File: src/rtl/fetch_stage.sv
// Instruction fetch stage: PC generator, one-cycle instruction memory interface and head-of-queue buffer to decode.
// Define FETCH_STAGE_BYPASS_EN to forward a response straight to decode when the buffer is empty.
module fetch_stage #(
  parameter int                ADDR_W   = 32,
  parameter int                DATA_W   = 32,
  parameter int                DEPTH    = 4,
  parameter logic [ADDR_W-1:0] RESET_PC = ADDR_W'(32'h00400000),
  parameter int unsigned       PC_INC   = 4
) (
  input  logic                     clock,
  input  logic                     reset,
  output logic                     imem_req,
  output logic [ADDR_W-1:0]        imem_addr,
  input  logic [DATA_W-1:0]        imem_data,
  input  logic                     redirect_valid,
  input  logic [ADDR_W-1:0]        redirect_pc,
  output logic                     inst_valid,
  input  logic                     inst_ready,
  output logic [DATA_W-1:0]        inst_data,
  output logic [ADDR_W-1:0]        inst_pc,
  output logic [$clog2(DEPTH):0]   fifo_count
);

  localparam int PTR_W = $clog2(DEPTH);
  localparam int CNT_W = PTR_W + 1;
  localparam logic [ADDR_W-1:0] PC_STEP = ADDR_W'(PC_INC);
  localparam logic [CNT_W:0]    DEPTH_C = (CNT_W + 1)'(DEPTH);

  logic [ADDR_W-1:0] pc_q, pc_d;
  logic              inflight_q;
  logic [ADDR_W-1:0] resp_pc_q;
  logic [PTR_W-1:0]  wptr_q, wptr_d;
  logic [PTR_W-1:0]  rptr_q, rptr_d;
  logic [CNT_W-1:0]  count_q, count_d;
  logic [ADDR_W-1:0] mem_pc_q   [DEPTH];
  logic [DATA_W-1:0] mem_data_q [DEPTH];

  logic              resp_valid;
  logic              fifo_empty;
  logic              bypass;
  logic              push;
  logic              fifo_pop;
  logic [CNT_W:0]    credit_used;

  // A response is live only if its request was issued and no redirect kills it this cycle.
  assign resp_valid  = inflight_q && !redirect_valid;
  assign fifo_empty  = (count_q == '0);
  assign credit_used = {1'b0, count_q} + {{CNT_W{1'b0}}, inflight_q};

`ifdef FETCH_STAGE_BYPASS_EN
  assign bypass = fifo_empty && resp_valid;
`else
  assign bypass = 1'b0;
`endif

  // Reset gates the request combinationally so it drops the moment reset asserts.
  assign imem_req   = reset && !redirect_valid && (credit_used < DEPTH_C);
  assign imem_addr  = pc_q;
  assign fifo_count = count_q;

  always_comb begin
    inst_valid = 1'b0;
    inst_data  = '0;
    inst_pc    = '0;
    if (!fifo_empty) begin
      inst_valid = 1'b1;
      inst_data  = mem_data_q[rptr_q];
      inst_pc    = mem_pc_q[rptr_q];
    end else if (bypass) begin
      inst_valid = 1'b1;
      inst_data  = imem_data;
      inst_pc    = resp_pc_q;
    end
  end

  assign fifo_pop = inst_valid && inst_ready && !redirect_valid && !fifo_empty;
  assign push     = resp_valid && !(bypass && inst_ready);

  always_comb begin
    pc_d    = pc_q;
    wptr_d  = wptr_q;
    rptr_d  = rptr_q;
    count_d = count_q;
    if (redirect_valid) begin
      pc_d    = redirect_pc;
      wptr_d  = '0;
      rptr_d  = '0;
      count_d = '0;
    end else begin
      if (imem_req) pc_d = pc_q + PC_STEP;
      if (push)     wptr_d = wptr_q + PTR_W'(1);
      if (fifo_pop) rptr_d = rptr_q + PTR_W'(1);
      case ({push, fifo_pop})
        2'b10:   count_d = count_q + CNT_W'(1);
        2'b01:   count_d = count_q - CNT_W'(1);
        default: count_d = count_q;
      endcase
    end
  end

  always_ff @(posedge clock or negedge reset) begin
    if (!reset) begin
      pc_q       <= RESET_PC;
      inflight_q <= 1'b0;
      resp_pc_q  <= '0;
      wptr_q     <= '0;
      rptr_q     <= '0;
      count_q    <= '0;
    end else begin
      pc_q       <= pc_d;
      inflight_q <= imem_req;
      if (imem_req) resp_pc_q <= pc_q;
      wptr_q     <= wptr_d;
      rptr_q     <= rptr_d;
      count_q    <= count_d;
    end
  end

  // Storage needs no reset: entries are only visible through a non-zero count.
  always_ff @(posedge clock) begin
    if (push) begin
      mem_pc_q[wptr_q]   <= resp_pc_q;
      mem_data_q[wptr_q] <= imem_data;
    end
  end

endmodule

File: config.mk
export PLATFORM = ihp-sg13g2
export DESIGN_NAME = fetch_stage
export DESIGN_NICKNAME = d
export VERILOG_FILES = /design/src/rtl/fetch_stage.sv
export SDC_FILE = /design/constraint.sdc
export NUM_CORES = 1
export LEC_CHECK = 0
export BUFFER_PORTS_ARGS = -buffer_cell sg13g2_buf_2
export CAP_MARGIN = 20
export CORE_AREA = 22 22 284 287
export CTS_CLUSTER_DIAMETER = 120
export DETAILED_ROUTE_END_ITERATION = 10
export DIE_AREA = 0 0 306 309
export PLACE_DENSITY = 0.63
export SYNTH_ARGS = -nofsm -noshare
export SYNTH_HDL_FRONTEND = slang
export SYNTH_SLANG_ARGS = --single-unit
File: constraint.sdc
create_clock -name clock -period 3.8 [get_ports clock]
set_input_delay 1.14 -clock clock [delete_from_list [all_inputs] [get_ports clock]]
set_output_delay 1.14 -clock clock [all_outputs]
set_load 0.02 [all_outputs]
# --- After elaboration in Yosys (flattened, before gate mapping) ---
# Memory sizes are Yosys's and may differ from the RTL's.
# Index checks and enable logic that the tools add are counted.
op_classes:
  eq_ne: 2
  magnitude_cmp: 1
  muxes: 13
  reduce_logical: 13
  n_addsub: 6
ops:
  columns: ["cell", "count"]
  rows:
  - ["32-bit two-way mux", 4]
  - ["32-bit by 3-bit adder with 32-bit output, second input constant", 1]
  - ["2-bit two-way mux", 4]
  - ["1-bit logical AND", 6]
  - ["3-bit one-hot mux with 2 select lines", 1]
  - ["2-bit nonzero test", 3]
  - ["2-bit by 1-bit adder with 2-bit output, second input constant", 2]
  - ["3-bit by 1-bit adder with 4-bit output", 1]
  - ["4-bit by 3-bit < comparator with 1-bit output, second input constant", 1]
  - ["3-bit by 1-bit adder with 3-bit output, second input constant", 1]
  - ["3-bit zero test", 1]
  - ["1-bit two-way mux", 3]
  - ["3-bit two-way mux", 1]
  - ["3-bit nonzero test", 1]
  - ["3-bit by 1-bit subtractor with 3-bit output, second input constant", 1]
  - ["2-bit by 1-bit == test with 1-bit output, second input constant", 1]
  - ["2-bit == test, second input constant", 1]
  - ["1-bit zero test", 2]
word_totals:
  n_memories: 2
  word_cells: 43
  ram_bits: 256
  reg_bits: 72
  inputBits: 68
mem_list:
  columns: ["name", "words", "width", "rd", "rd_clocked_by_memory_dff", "wr", "line", "text"]
  rows:
  - ["mem_data_q", 4, 32, 1, 0, 1, "36", "logic [DATA_W-1:0] mem_data_q [DEPTH];"]
  - ["mem_pc_q", 4, 32, 1, 0, 1, "35", "logic [ADDR_W-1:0] mem_pc_q [DEPTH];"]

# --- Longest topological paths before layout ---
# Gate-level depths: netlist of run 1.
logic_depth:
  word_depth: 8
  ltp_mapped: 8
  mapped_depth_nobuf: 5

# --- Least setup slack after synthesis of run 1 ---
# OpenSTA, ideal clock, no wires.
synth_path:
  path_kind: "input to output"
  start: "input reset"
  end: "output imem_req"
  cell_stages: 5
  path_buffers: 2
  slack_ns: 0.988
  arrival_ns: 1.672
  required_ns: 2.660
  cell_sequence: "nor2b_2 -> nand2_1 -> nor2_1 -> buf_2 -> buf_4"
synth_via:
  elab_chain_len: 2
synth_lines:
  columns: ["element", "line", "text"]
  rows:
  - ["from (decl)", "11", "input logic reset,"]
  - ["1-bit logical AND (2 in series)", "57", "assign imem_req = reset && !redirect_valid && (credit_used < DEPTH_C);"]
  - ["to (decl)", "12", "output logic imem_req,"]
# Every way passes these cells.

# --- Final worst setup path of run 1 ---
# Ends and elaborated chain as after synthesis.

==> results of run 1 <==
[cells in the mapped netlist (6+ instances only)]
| library cell | count |
|---|---|
| dfrbpq_1 | 328 |
| buf_1 | 25 |
| o21ai_1 | 33 |
| buf_2 | 42 |
| nor3_1 | 6 |
| and2_1 | 69 |
| nand4_1 | 13 |
| mux4_1 | 64 |
| nand3_1 | 13 |
| nand2_1 | 40 |
| buf_4 | 12 |
| nor4_2 | 6 |
| mux2_1 | 290 |
| xnor2_1 | 17 |
| xor2_1 | 19 |
| nor2_1 | 11 |
[cell families after synthesis]
logic type      after synthesis  share of synthesized area, %
mux                         355                          28.4
flops                       328                          59.2
simple gates                179                          6.22
buf+inv                      86                          3.05
xor+xnor                     36                          1.93
compound gates               34                          1.14
other cells                   1                        0.0267
[routing by layer]
| metal | part of all wire, % | up-vias |
|---|---|---|
| Metal1 | - | 4763 |
| Metal2 | 53 | 3946 |
| Metal3 | 46 | 27 |
| Metal4 | 0.69 | 0 |
| Metal5 | 0 | - |
[registers in the layout, summed over array words and instances, names as in the netlist]
name	flops
inflight_q	1
fifo_count	3
resp_pc_q	32
rptr_q	2
imem_addr	32
mem_data_q	128
mem_pc_q	128
wptr_q	2
[path summary, 6_finish.rpt]
path	start	end	slack (ps)
max in group asynchronous	reset	fifo_count[2]	1880
worst max register to register	fifo_count[2]	resp_pc_q[27]	1850
worst min-delay path	mem_pc_q[0][5]	mem_pc_q[0][5]	310
min in group asynchronous	reset	resp_pc_q[23]	1240
worst min register to register	mem_pc_q[0][5]	mem_pc_q[0][5]	310
worst max-delay path	reset	imem_req	710
[power by group through the flow]
stage	Clock [mW]	Sequential, mW	Combinational (mW)
CTS	3.11	5.79	1.23
global route	3.23	5.84	1.32
finish	3.07	5.78	1.20
global placement	0	5.81	1.21
floorplan	0	5.72	0.902
detailed placement	0	5.83	1.22
[area by class of cell]
cell class / instances / area (um^2)
clock buffers: 58 / 2430
clock inverters: 1 / 7.26
fillers: 3684 / 35300
inverters: 4 / 21.8
multi-input cells: 604 / 10200
flip-flops and latches: 328 / 16100
tie cells: 256 / 1860
repair buffers: 276 / 2340
[worst register-to-register path, stage by stage, from the launching register on]
cell and delay (ps):
dfrbpq_1 270, nor2b_2 160, nand2_1 190, nor2_1 240
buf_1 250, buf_1 270, buf_1 260, mux2_1 210
==> flow_metrics.env, run 1 <==
export IMPL_fin_ws_ps=708
export IMPL_final_area_um2=33000
export IMPL_n_tap_cell=0
export IMPL_power_clock_fraction_pct=30.6
export IMPL_dieArea_um2=94600
export IMPL_viasPerCell=5.72
export IMPL_arrival_ps=1950
export IMPL_dr_total_vias=8736
export IMPL_rows=69
export IMPL_cts_resized_gates=0
export IMPL_timing_slew_headroom_pct=75.4
export IMPL_synthTopCellsByArea="dfrbpq_1 (59%), mux2_1 (19%), mux4_1 (9.0%)"
export IMPL_clockBufferDepth=3
export IMPL_start_util_pct=39.8
export IMPL_die_h_um=309
export IMPL_rsz0062_at_grt="false"
export IMPL_final_hold_viol_count=0
export IMPL_synth_area_um2=27100
export IMPL_grt_max_degree=9
export IMPL_critPathRequiredTime_ps=2660
export IMPL_antenna_cells=0
export IMPL_final_common_cell="dfrbpq_1"
export IMPL_total_power_mw=10.1
export IMPL_tightest_slew_ps=617
export IMPL_layout_cells_non_filler=1527
export IMPL_clock_latency_ps=330
export IMPL_num_io_pins=169
export IMPL_place_congestion=0.531
export IMPL_use_metal3_pct=11.7
export IMPL_ant_nets=0
export IMPL_crit_family="simple AND/OR/NAND/NOR gates"
export IMPL_root_buffer="buf_8"
export IMPL_route_metal4_wl_um=343
export IMPL_yosysSeqAreaShare_pct=59.2
export IMPL_busiest_layer="Metal2"
export IMPL_cp_num_cells=5
export IMPL_grt_pass1_wl_mm=74.9
export IMPL_nNetsFinal=1589
export IMPL_grt_pass1_vias=9850
export IMPL_yosys_area_top_type="dfrbpq_1"
export IMPL_wl_per_cell_um=32.6
export IMPL_setup_violations_final=0
export IMPL_clock_skew_ps=8.36
export IMPL_first_pass_iters=4
export IMPL_path_cells="buf_2 -> nor2b_2 -> nand2_1 -> nor2_1 -> buf_2"
export IMPL_max_cap_violations=0
export IMPL_hp_class="reg2reg"
export IMPL_use_metal4_pct=0
export IMPL_place_inst=1468
export IMPL_crit_type="in2out"
export IMPL_holdWs_ps=314
export IMPL_dp_hpwl_mm=38.1
export IMPL_worstHoldPathCells=1
export IMPL_cp_slowest_cell="nor2_1"
export IMPL_mostFrequentLayoutCells="dfrbpq_1 (328), mux2_1 (290), tiehi (256), buf_2 (183), buf_1 (93)"
export IMPL_peakVddDrop_v=0.00344
export IMPL_drc_errors=0
export IMPL_min_period_over_period_pct=81.4
export IMPL_cts_setup_buffers=0
export IMPL_clock_fmax_mhz=323
export IMPL_syn_area_per_cell_um2=26.6
export IMPL_cts_tree="done"
export IMPL_layout_drive_gt1_share_pct=16.4
export IMPL_wl_metal3_mm=23.1
export IMPL_start_kind="primary input"
export IMPL_fin_tns_setup_ps=0
export IMPL_drt_iter0_markers=255
export IMPL_synthDominantCellAreaShare_pct=59.2
export IMPL_path_buf_inv=2
export IMPL_use_metal2_pct=16.5
export IMPL_grt_usage_pct=6.91
export IMPL_p_switching_mw=1.79
export IMPL_hold_buffers=0
export IMPL_status="complete, no violations"
export IMPL_clkTransAtPathRegs_ps=30
export IMPL_crit_path_end_kind="primary output"
export IMPL_swShare_pct=17.8
export IMPL_drt_total_wl_mm=49.8
export IMPL_synth_cells=1019
export IMPL_metal2_length_mm=26.3
export IMPL_placed_area_um2=30500
export IMPL_grt_antenna_before_repair=0
export IMPL_period_needed_ps=3090
export IMPL_drv_fanout=0
export IMPL_final_max_slew_violation_count=0
export IMPL_p_seq_share_pct=57.5
export IMPL_worstPathMaxFanout=5
export IMPL_p_leak_nw=2430
export IMPL_crit_top_cell="buf_2"
export IMPL_synth_cell_types=31
export IMPL_post_route_util_pct=48.3
export IMPL_synth_ff_type="dfrbpq_1"
export IMPL_power_frac_comb_pct=12.0
export IMPL_grt_overflow=0
export IMPL_place_ws_ps=712
export IMPL_cts_htree_levels=3
export IMPL_cts_buffers=51
export IMPL_io_buffers=168
export IMPL_ys_ff_latch=328
export IMPL_yosys_warnings=1
export IMPL_area_growth_pct=21.4
export IMPL_p_int_mw=8.27
export IMPL_p_per_area_nw_per_um2=305
export IMPL_ff2ff_path_depth=7
export IMPL_core_area_um2=68200
export IMPL_cts_sinks=328
export IMPL_die_width_um=306
export IMPL_slowest_delay_ps=240
(Power assumes the default switching activity.)
==> run 2, diff against run 1 <==
Clock period 3.8 ns to 3.25 ns, I/O delays scaled along.
==> run 2 against run 1 <==
Final cell count is 0.33% higher. Combinational power is 18% higher. First-iteration DRC count is 3.9% higher. Via count hardly changed. Highest routed layer unchanged. Clock power is 17% higher. Cell area hardly changed. Sequential power is 17% higher. Critical path type is now reg2out. Utilization hardly changed. Critical path depth stayed put.
==> flow_metrics.env, run 2 (synthesis gave the netlist of run 1 again) <==
export IMPL_status="complete, no violations"
export IMPL_dp_hpwl_mm=38.1
export IMPL_n_tap_cell=0
export IMPL_antenna_cells=0
export IMPL_wl_per_cell_um=32.4
export IMPL_clock_latency_ps=320
export IMPL_grt_pass1_wl_mm=75.0
export IMPL_viasPerCell=5.70
export IMPL_die_width_um=306
export IMPL_tightest_slew_ps=417
export IMPL_cts_buffers=51
export IMPL_path_cells="buf_2 -> buf_1 -> mux4_1 -> and2_1 -> buf_2"
export IMPL_timing_slew_headroom_pct=83.4
export IMPL_period_needed_ps=2740
export IMPL_dr_total_vias=8732
export IMPL_final_hold_viol_count=0
export IMPL_cts_sinks=328
export IMPL_p_per_area_nw_per_um2=356
export IMPL_hold_buffers=0
export IMPL_clock_fmax_mhz=365
export IMPL_power_clock_fraction_pct=30.5
export IMPL_ant_nets=0
export IMPL_drc_errors=0
export IMPL_arrival_ps=1760
export IMPL_ff2ff_path_depth=8
export IMPL_grt_antenna_before_repair=0
export IMPL_clockBufferDepth=3
export IMPL_p_seq_share_pct=57.5
export IMPL_drt_iter0_markers=265
export IMPL_cts_setup_buffers=0
export IMPL_nFillCells=3717
export IMPL_p_leak_nw=2420
export IMPL_swShare_pct=17.7
export IMPL_io_buffers=168
export IMPL_cp_num_cells=5
export IMPL_grt_pass1_vias=9966
export IMPL_grt_usage_pct=6.87
export IMPL_path_buf_inv=3
export IMPL_clkTransAtPathRegs_ps=30
export IMPL_fin_tns_setup_ps=0
export IMPL_crit_type="reg2out"
export IMPL_crit_family="buffers and inverters"
export IMPL_die_h_um=309
export IMPL_p_switching_mw=2.08
export IMPL_mostFrequentLayoutCells="dfrbpq_1 (328), mux2_1 (290), tiehi (256), buf_2 (179), buf_1 (101)"
export IMPL_grt_max_degree=9
export IMPL_final_common_cell="dfrbpq_1"
export IMPL_area_growth_pct=21.5
export IMPL_start_util_pct=39.8
export IMPL_max_cap_violations=0
export IMPL_total_power_mw=11.8
export IMPL_worstHoldPathCells=1
export IMPL_cts_htree_levels=3
export IMPL_grt_overflow=0
export IMPL_top_regs="mem_data_q x128, mem_pc_q x128"
export IMPL_clock_skew_ps=11.1
export IMPL_crit_top_cell="buf_2"
export IMPL_crit_path_end_kind="primary output"
export IMPL_p_int_mw=9.67
export IMPL_min_period_over_period_pct=84.3
export IMPL_dieArea_um2=94600
export IMPL_rsz0062_at_grt="false"
export IMPL_first_pass_iters=4
export IMPL_hp_class="reg2reg"
export IMPL_final_max_slew_violation_count=0
export IMPL_worstPathMaxFanout=8
export IMPL_cts_resized_gates=0
export IMPL_place_congestion=0.531
export IMPL_power_frac_comb_pct=12.0
export IMPL_nNetsFinal=1593
export IMPL_drv_fanout=0
export IMPL_drt_total_wl_mm=49.7
export IMPL_core_area_um2=68200
export IMPL_critPathRequiredTime_ps=2270
export IMPL_num_io_pins=169
export IMPL_layout_drive_gt1_share_pct=16.1
export IMPL_setup_violations_final=0
export IMPL_peakVddDrop_v=0.00462
export IMPL_r2r_slack_ps=1410
export IMPL_start_kind="flip-flop"
export IMPL_cts_tree="done"
export IMPL_slowest_delay_ps=370
export IMPL_rows=69
export IMPL_cp_slowest_cell="dfrbpq_1"
export IMPL_root_buffer="buf_8"
-- run 2: stage by stage --
step,hold slack (ps),worst slack [ps],cells,area (um^2),utilization (%)
after CTS,318,444,1532,33000,48.4
after floorplan,299,768,1274,29000,-
final,313,510,1532,33000,48.4
after global placement,308,537,1472,30500,44.8
after global routing,320,364,1532,33000,48.4
after detailed placement,309,511,1472,30500,44.8
-- run 2: per-layer routing --
metal	wire length, um	track usage [%]	vias up	part of all wire [%]
Metal5	0	0	-	0
Metal4	290	0	0	0.58
Metal3	22900	11.5	47	46
Metal2	26600	16.5	3918	53
Metal1	-	-	4767	-
-- run 2: worst reg2reg max path: cells and delay by family, from the launching register on --
kind | cells | stage delay (ps)
buffers and inverters | 4 | 790
AND/OR/NAND/NOR | 3 | 480
multiplexers | 1 | 200
flip-flops | 1 | 240
-- run 2: power groups by stage --
| stage | logic (mW) | clock network [mW] | registers (mW) |
|---|---|---|---|
| after global placement | 1.42 | 0 | 6.80 |
| after detailed placement | 1.43 | 0 | 6.81 |
| after CTS | 1.44 | 3.63 | 6.77 |
| after global routing | 1.55 | 3.77 | 6.83 |
| final | 1.41 | 3.58 | 6.76 |
| after floorplan | 1.05 | 0 | 6.69 |
-- run 2: path summary, 6_finish.rpt --
path | start | end
setup / recovery | rptr_q[0] | inst_pc[19]
hold / removal | mem_pc_q[2][25] | mem_pc_q[2][25]
setup reg to reg | fifo_count[0] | resp_pc_q[16]
hold reg to reg | mem_pc_q[2][25] | mem_pc_q[2][25]
max in group asynchronous | reset | imem_addr[17]
min in group asynchronous | reset | imem_addr[30]
-- run 2: final cells by class --
class                      instances  area, um^2  share of cell area (%)
clock buffer                      58        2430                    7.38
timing repair buffer             280        2360                    7.14
inverter                           4        21.8                  0.0660
multi-input combinational        604       10200                    31.0
tie                              256        1860                    5.63
clock inverter                     2        10.9                  0.0330
sequential                       328       16100                    48.7
==> run 3, diff against run 2 <==
Settings changed: ABC_AREA from default to 1, CORE_AREA 22 22 284 287 to 22 22 288 291, DIE_AREA 0 0 306 309 to 0 0 310 313.
Clock period 3.25 ns to 2.73 ns, I/O delays scaled along.
==> run 3 against run 2 <==
Clock power increased by 18%. Wire length increased by 13%. Hold slack got worse by 29 ps. Via count increased by 47%. Cell area increased by 4.1%. Critical path type unchanged. Non-clock buffer count increased by 101. Total power increased by 40%. Critical endpoint is now inst_data[11]. Final cell count increased by 52%. Global-route usage increased by 0.60 points. Combinational power increased to 2.5 times the previous value. Clock skew decreased by 3.4 ps. Highest routed layer is now Metal5.
==> flow_metrics.env, run 3 <==
export IMPL_mostFrequentLayoutCells="o21ai_1 (371), dfrbpq_1 (328), nand2_1 (324), tiehi (256), buf_1 (190)"
export IMPL_yosysSeqAreaShare_pct=57.6
export IMPL_syn_area_per_cell_um2=15.7
export IMPL_ant_nets=0
export IMPL_fin_tns_setup_ps=0
export IMPL_yosys_area_top_type="dfrbpq_1"
export IMPL_min_period_over_period_pct=92.4
export IMPL_power_frac_comb_pct=21.6
export IMPL_cts_sinks=328
export IMPL_hp_class="reg2reg"
export IMPL_swShare_pct=24.7
export IMPL_drv_fanout=0
export IMPL_hold_buffers=0
export IMPL_timing_slew_headroom_pct=84.8
export IMPL_area_growth_pct=23.2
export IMPL_synth_cell_types=24
export IMPL_layout_cells_non_filler=2336
export IMPL_synth_ff_type="dfrbpq_1"
export IMPL_arrival_ps=1700
export IMPL_first_pass_iters=4
export IMPL_synth_cells=1772
export IMPL_place_inst=2277
export IMPL_root_buffer="buf_8"
export IMPL_grt_usage_pct=7.48
export IMPL_dieArea_um2=97000
export IMPL_crit_top_cell="buf_2"
export IMPL_die_h_um=313
export IMPL_crit_type="reg2out"
export IMPL_cp_slowest_cell="dfrbpq_1"
export IMPL_grt_pass1_vias=13460
export IMPL_drc_errors=0
export IMPL_tightest_slew_ps=381
export IMPL_grt_antenna_before_repair=0
export IMPL_cts_buffers=50
export IMPL_rows=70
export IMPL_drt_total_wl_mm=56.1
export IMPL_ff2ff_path_depth=14
export IMPL_num_io_pins=169
export IMPL_final_common_cell="o21ai_1"
export IMPL_antenna_cells=0
export IMPL_final_max_slew_violation_count=0
export IMPL_start_kind="flip-flop"
export IMPL_drt_iter0_markers=561
export IMPL_peakVddDrop_v=0.0140
export IMPL_place_congestion=0.543
export IMPL_path_cells="nor2_1 -> nand2_1 -> inv_4 -> buf_2 -> buf_1 -> a21oi_1 -> buf_2"
export IMPL_critPathRequiredTime_ps=1910
export IMPL_nNetsFinal=2399
export IMPL_p_leak_nw=2420
export IMPL_grt_overflow=0
export IMPL_p_switching_mw=4.06
export IMPL_dr_total_vias=12831
export IMPL_synthDominantCellAreaShare_pct=57.6
export IMPL_slowest_delay_ps=210
export IMPL_nFillCells=4203
export IMPL_clkTransAtPathRegs_ps=30
export IMPL_yosysMostFrequentCell="o21ai_1"
export IMPL_clock_skew_ps=7.65
export IMPL_start_util_pct=39.6
export IMPL_wl_per_cell_um=24.0
export IMPL_die_width_um=310
export IMPL_crit_path_end_kind="primary output"
export IMPL_synth_area_um2=27900
export IMPL_worstHoldPathCells=2
export IMPL_cts_htree_levels=3
export IMPL_p_per_area_nw_per_um2=479
export IMPL_grt_pass1_wl_mm=87.7
export IMPL_clockBufferDepth=3
export IMPL_p_int_mw=12.4
export IMPL_yosys_warnings=1
export IMPL_post_route_util_pct=48.8
export IMPL_viasPerCell=5.49
export IMPL_io_buffers=168
export IMPL_setup_violations_final=0
export IMPL_cts_tree="done"
export IMPL_rsz0062_at_grt="false"
export IMPL_top_regs="mem_data_q x128, mem_pc_q x128"
export IMPL_synth_commonest_cells="o21ai_1 (371), dfrbpq_1 (328), nand2_1 (324)"
export IMPL_final_hold_viol_count=0
export IMPL_dp_hpwl_mm=43.5
export IMPL_power_clock_fraction_pct=25.7
export IMPL_layout_drive_gt1_share_pct=11.1
export IMPL_max_cap_violations=0
export IMPL_synthTopCellsByArea="dfrbpq_1 (58%), o21ai_1 (12%), nand2_1 (8.4%)"
export IMPL_p_seq_share_pct=52.8
export IMPL_n_tap_cell=0
export IMPL_period_needed_ps=2520
export IMPL_clock_fmax_mhz=397
export IMPL_status="complete, no violations"
export IMPL_clock_latency_ps=330
export IMPL_core_area_um2=70400
export IMPL_ys_ff_latch=328
export IMPL_worstPathMaxFanout=8
export IMPL_grt_max_degree=9
[run 3: cell count changes in the layout (fill, tap and decap cells not counted), moves of 17 or more]
cell	before	now
mux4_1	64	0
a22oi_1	0	26
nor2_1	11	28
nand2_1	40	324
inv_1	6	166
a21oi_1	1	144
nand3_1	13	83
nand2b_1	4	130
o21ai_1	33	371
mux2_1	290	0
xor2_1	19	2
and2_1	69	2
buf_1	101	190
[run 3: metrics by stage]
stage | hold WS [ps] | instance area (um^2) | total power [mW] | worst slack [ps]
floorplan | 266 | 29700 | 10.9 | 371
global placement | 275 | 31900 | 12.2 | 384
detailed placement | 279 | 31900 | 12.3 | 242
CTS | 287 | 34300 | 16.6 | 129
global route | 297 | 34300 | 17.2 | 47.9
finish | 284 | 34300 | 16.5 | 209
[run 3: layer usage]
metal   track usage (%)  routed length, um  up-vias
Metal5                0                 20        -
Metal4                0                420        2
Metal3             13.0              27000       88
Metal2             17.3              28700     5804
Metal1                -                  -     6937
[run 3: power by group through the flow]
stage	Combinational (mW)	Clock (mW)	Sequential, mW
3_3_place_gp	3.53	0	8.72
4_1_cts	3.60	4.28	8.69
3_5_place_dp	3.58	0	8.74
6_report	3.55	4.23	8.68
5_1_grt	3.98	4.45	8.78
2_1_floorplan	2.22	0	8.64
[run 3: cells by family (layout without fill, tap and decap cells)]
kind of cell / Yosys count / count (layout) / synth area share (%)
AND/OR/NAND/NOR: 590 / 590 / 17.1
AO/OA/AOI/OAI: 543 / 543 / 17.9
flip-flops: 328 / 328 / 57.6
buffers and inverters: 298 / 607 / 6.75
XOR/XNOR: 12 / 12 / 0.625
other: 1 / 256 / 0.0260
[run 3: timing repair]
item / 4_1_cts / 5_1_grt
resized for setup: 1 / 1
setup endpoints to repair: 1 / 7
pin swaps: 0 / 2
setup buffers: 0 / 2
[run 3: path summary, 6_finish.rpt]
check,startpoint,to,slack (ps)
min in group asynchronous,reset,imem_addr[0],720
worst max register to register,imem_addr[3],imem_addr[29],300
worst min-delay path,mem_data_q[1][29],mem_data_q[1][29],280
worst max-delay path,fifo_count[0],inst_data[11],210
max in group asynchronous,reset,resp_pc_q[30],960
worst min register to register,mem_data_q[1][29],mem_data_q[1][29],280
[run 3: layout make-up]
type | instances | area (um^2) | share of cell area [%]
Tie cell | 256 | 1860 | 5.41
Inverter | 169 | 929 | 2.70
Sequential cell | 328 | 16100 | 46.8
Timing Repair Buffer | 381 | 3180 | 9.24
Clock buffer | 57 | 2390 | 6.96
Multi-Input combinational cell | 1145 | 9930 | 28.9
[run 3: critical path, delay by kind of cell (launching register included)]
family | cells | cell delay (ps)
buffers and inverters | 4 | 680
flip-flops | 1 | 210
AO/OA/AOI/OAI | 1 | 140
AND/OR/NAND/NOR | 2 | 340
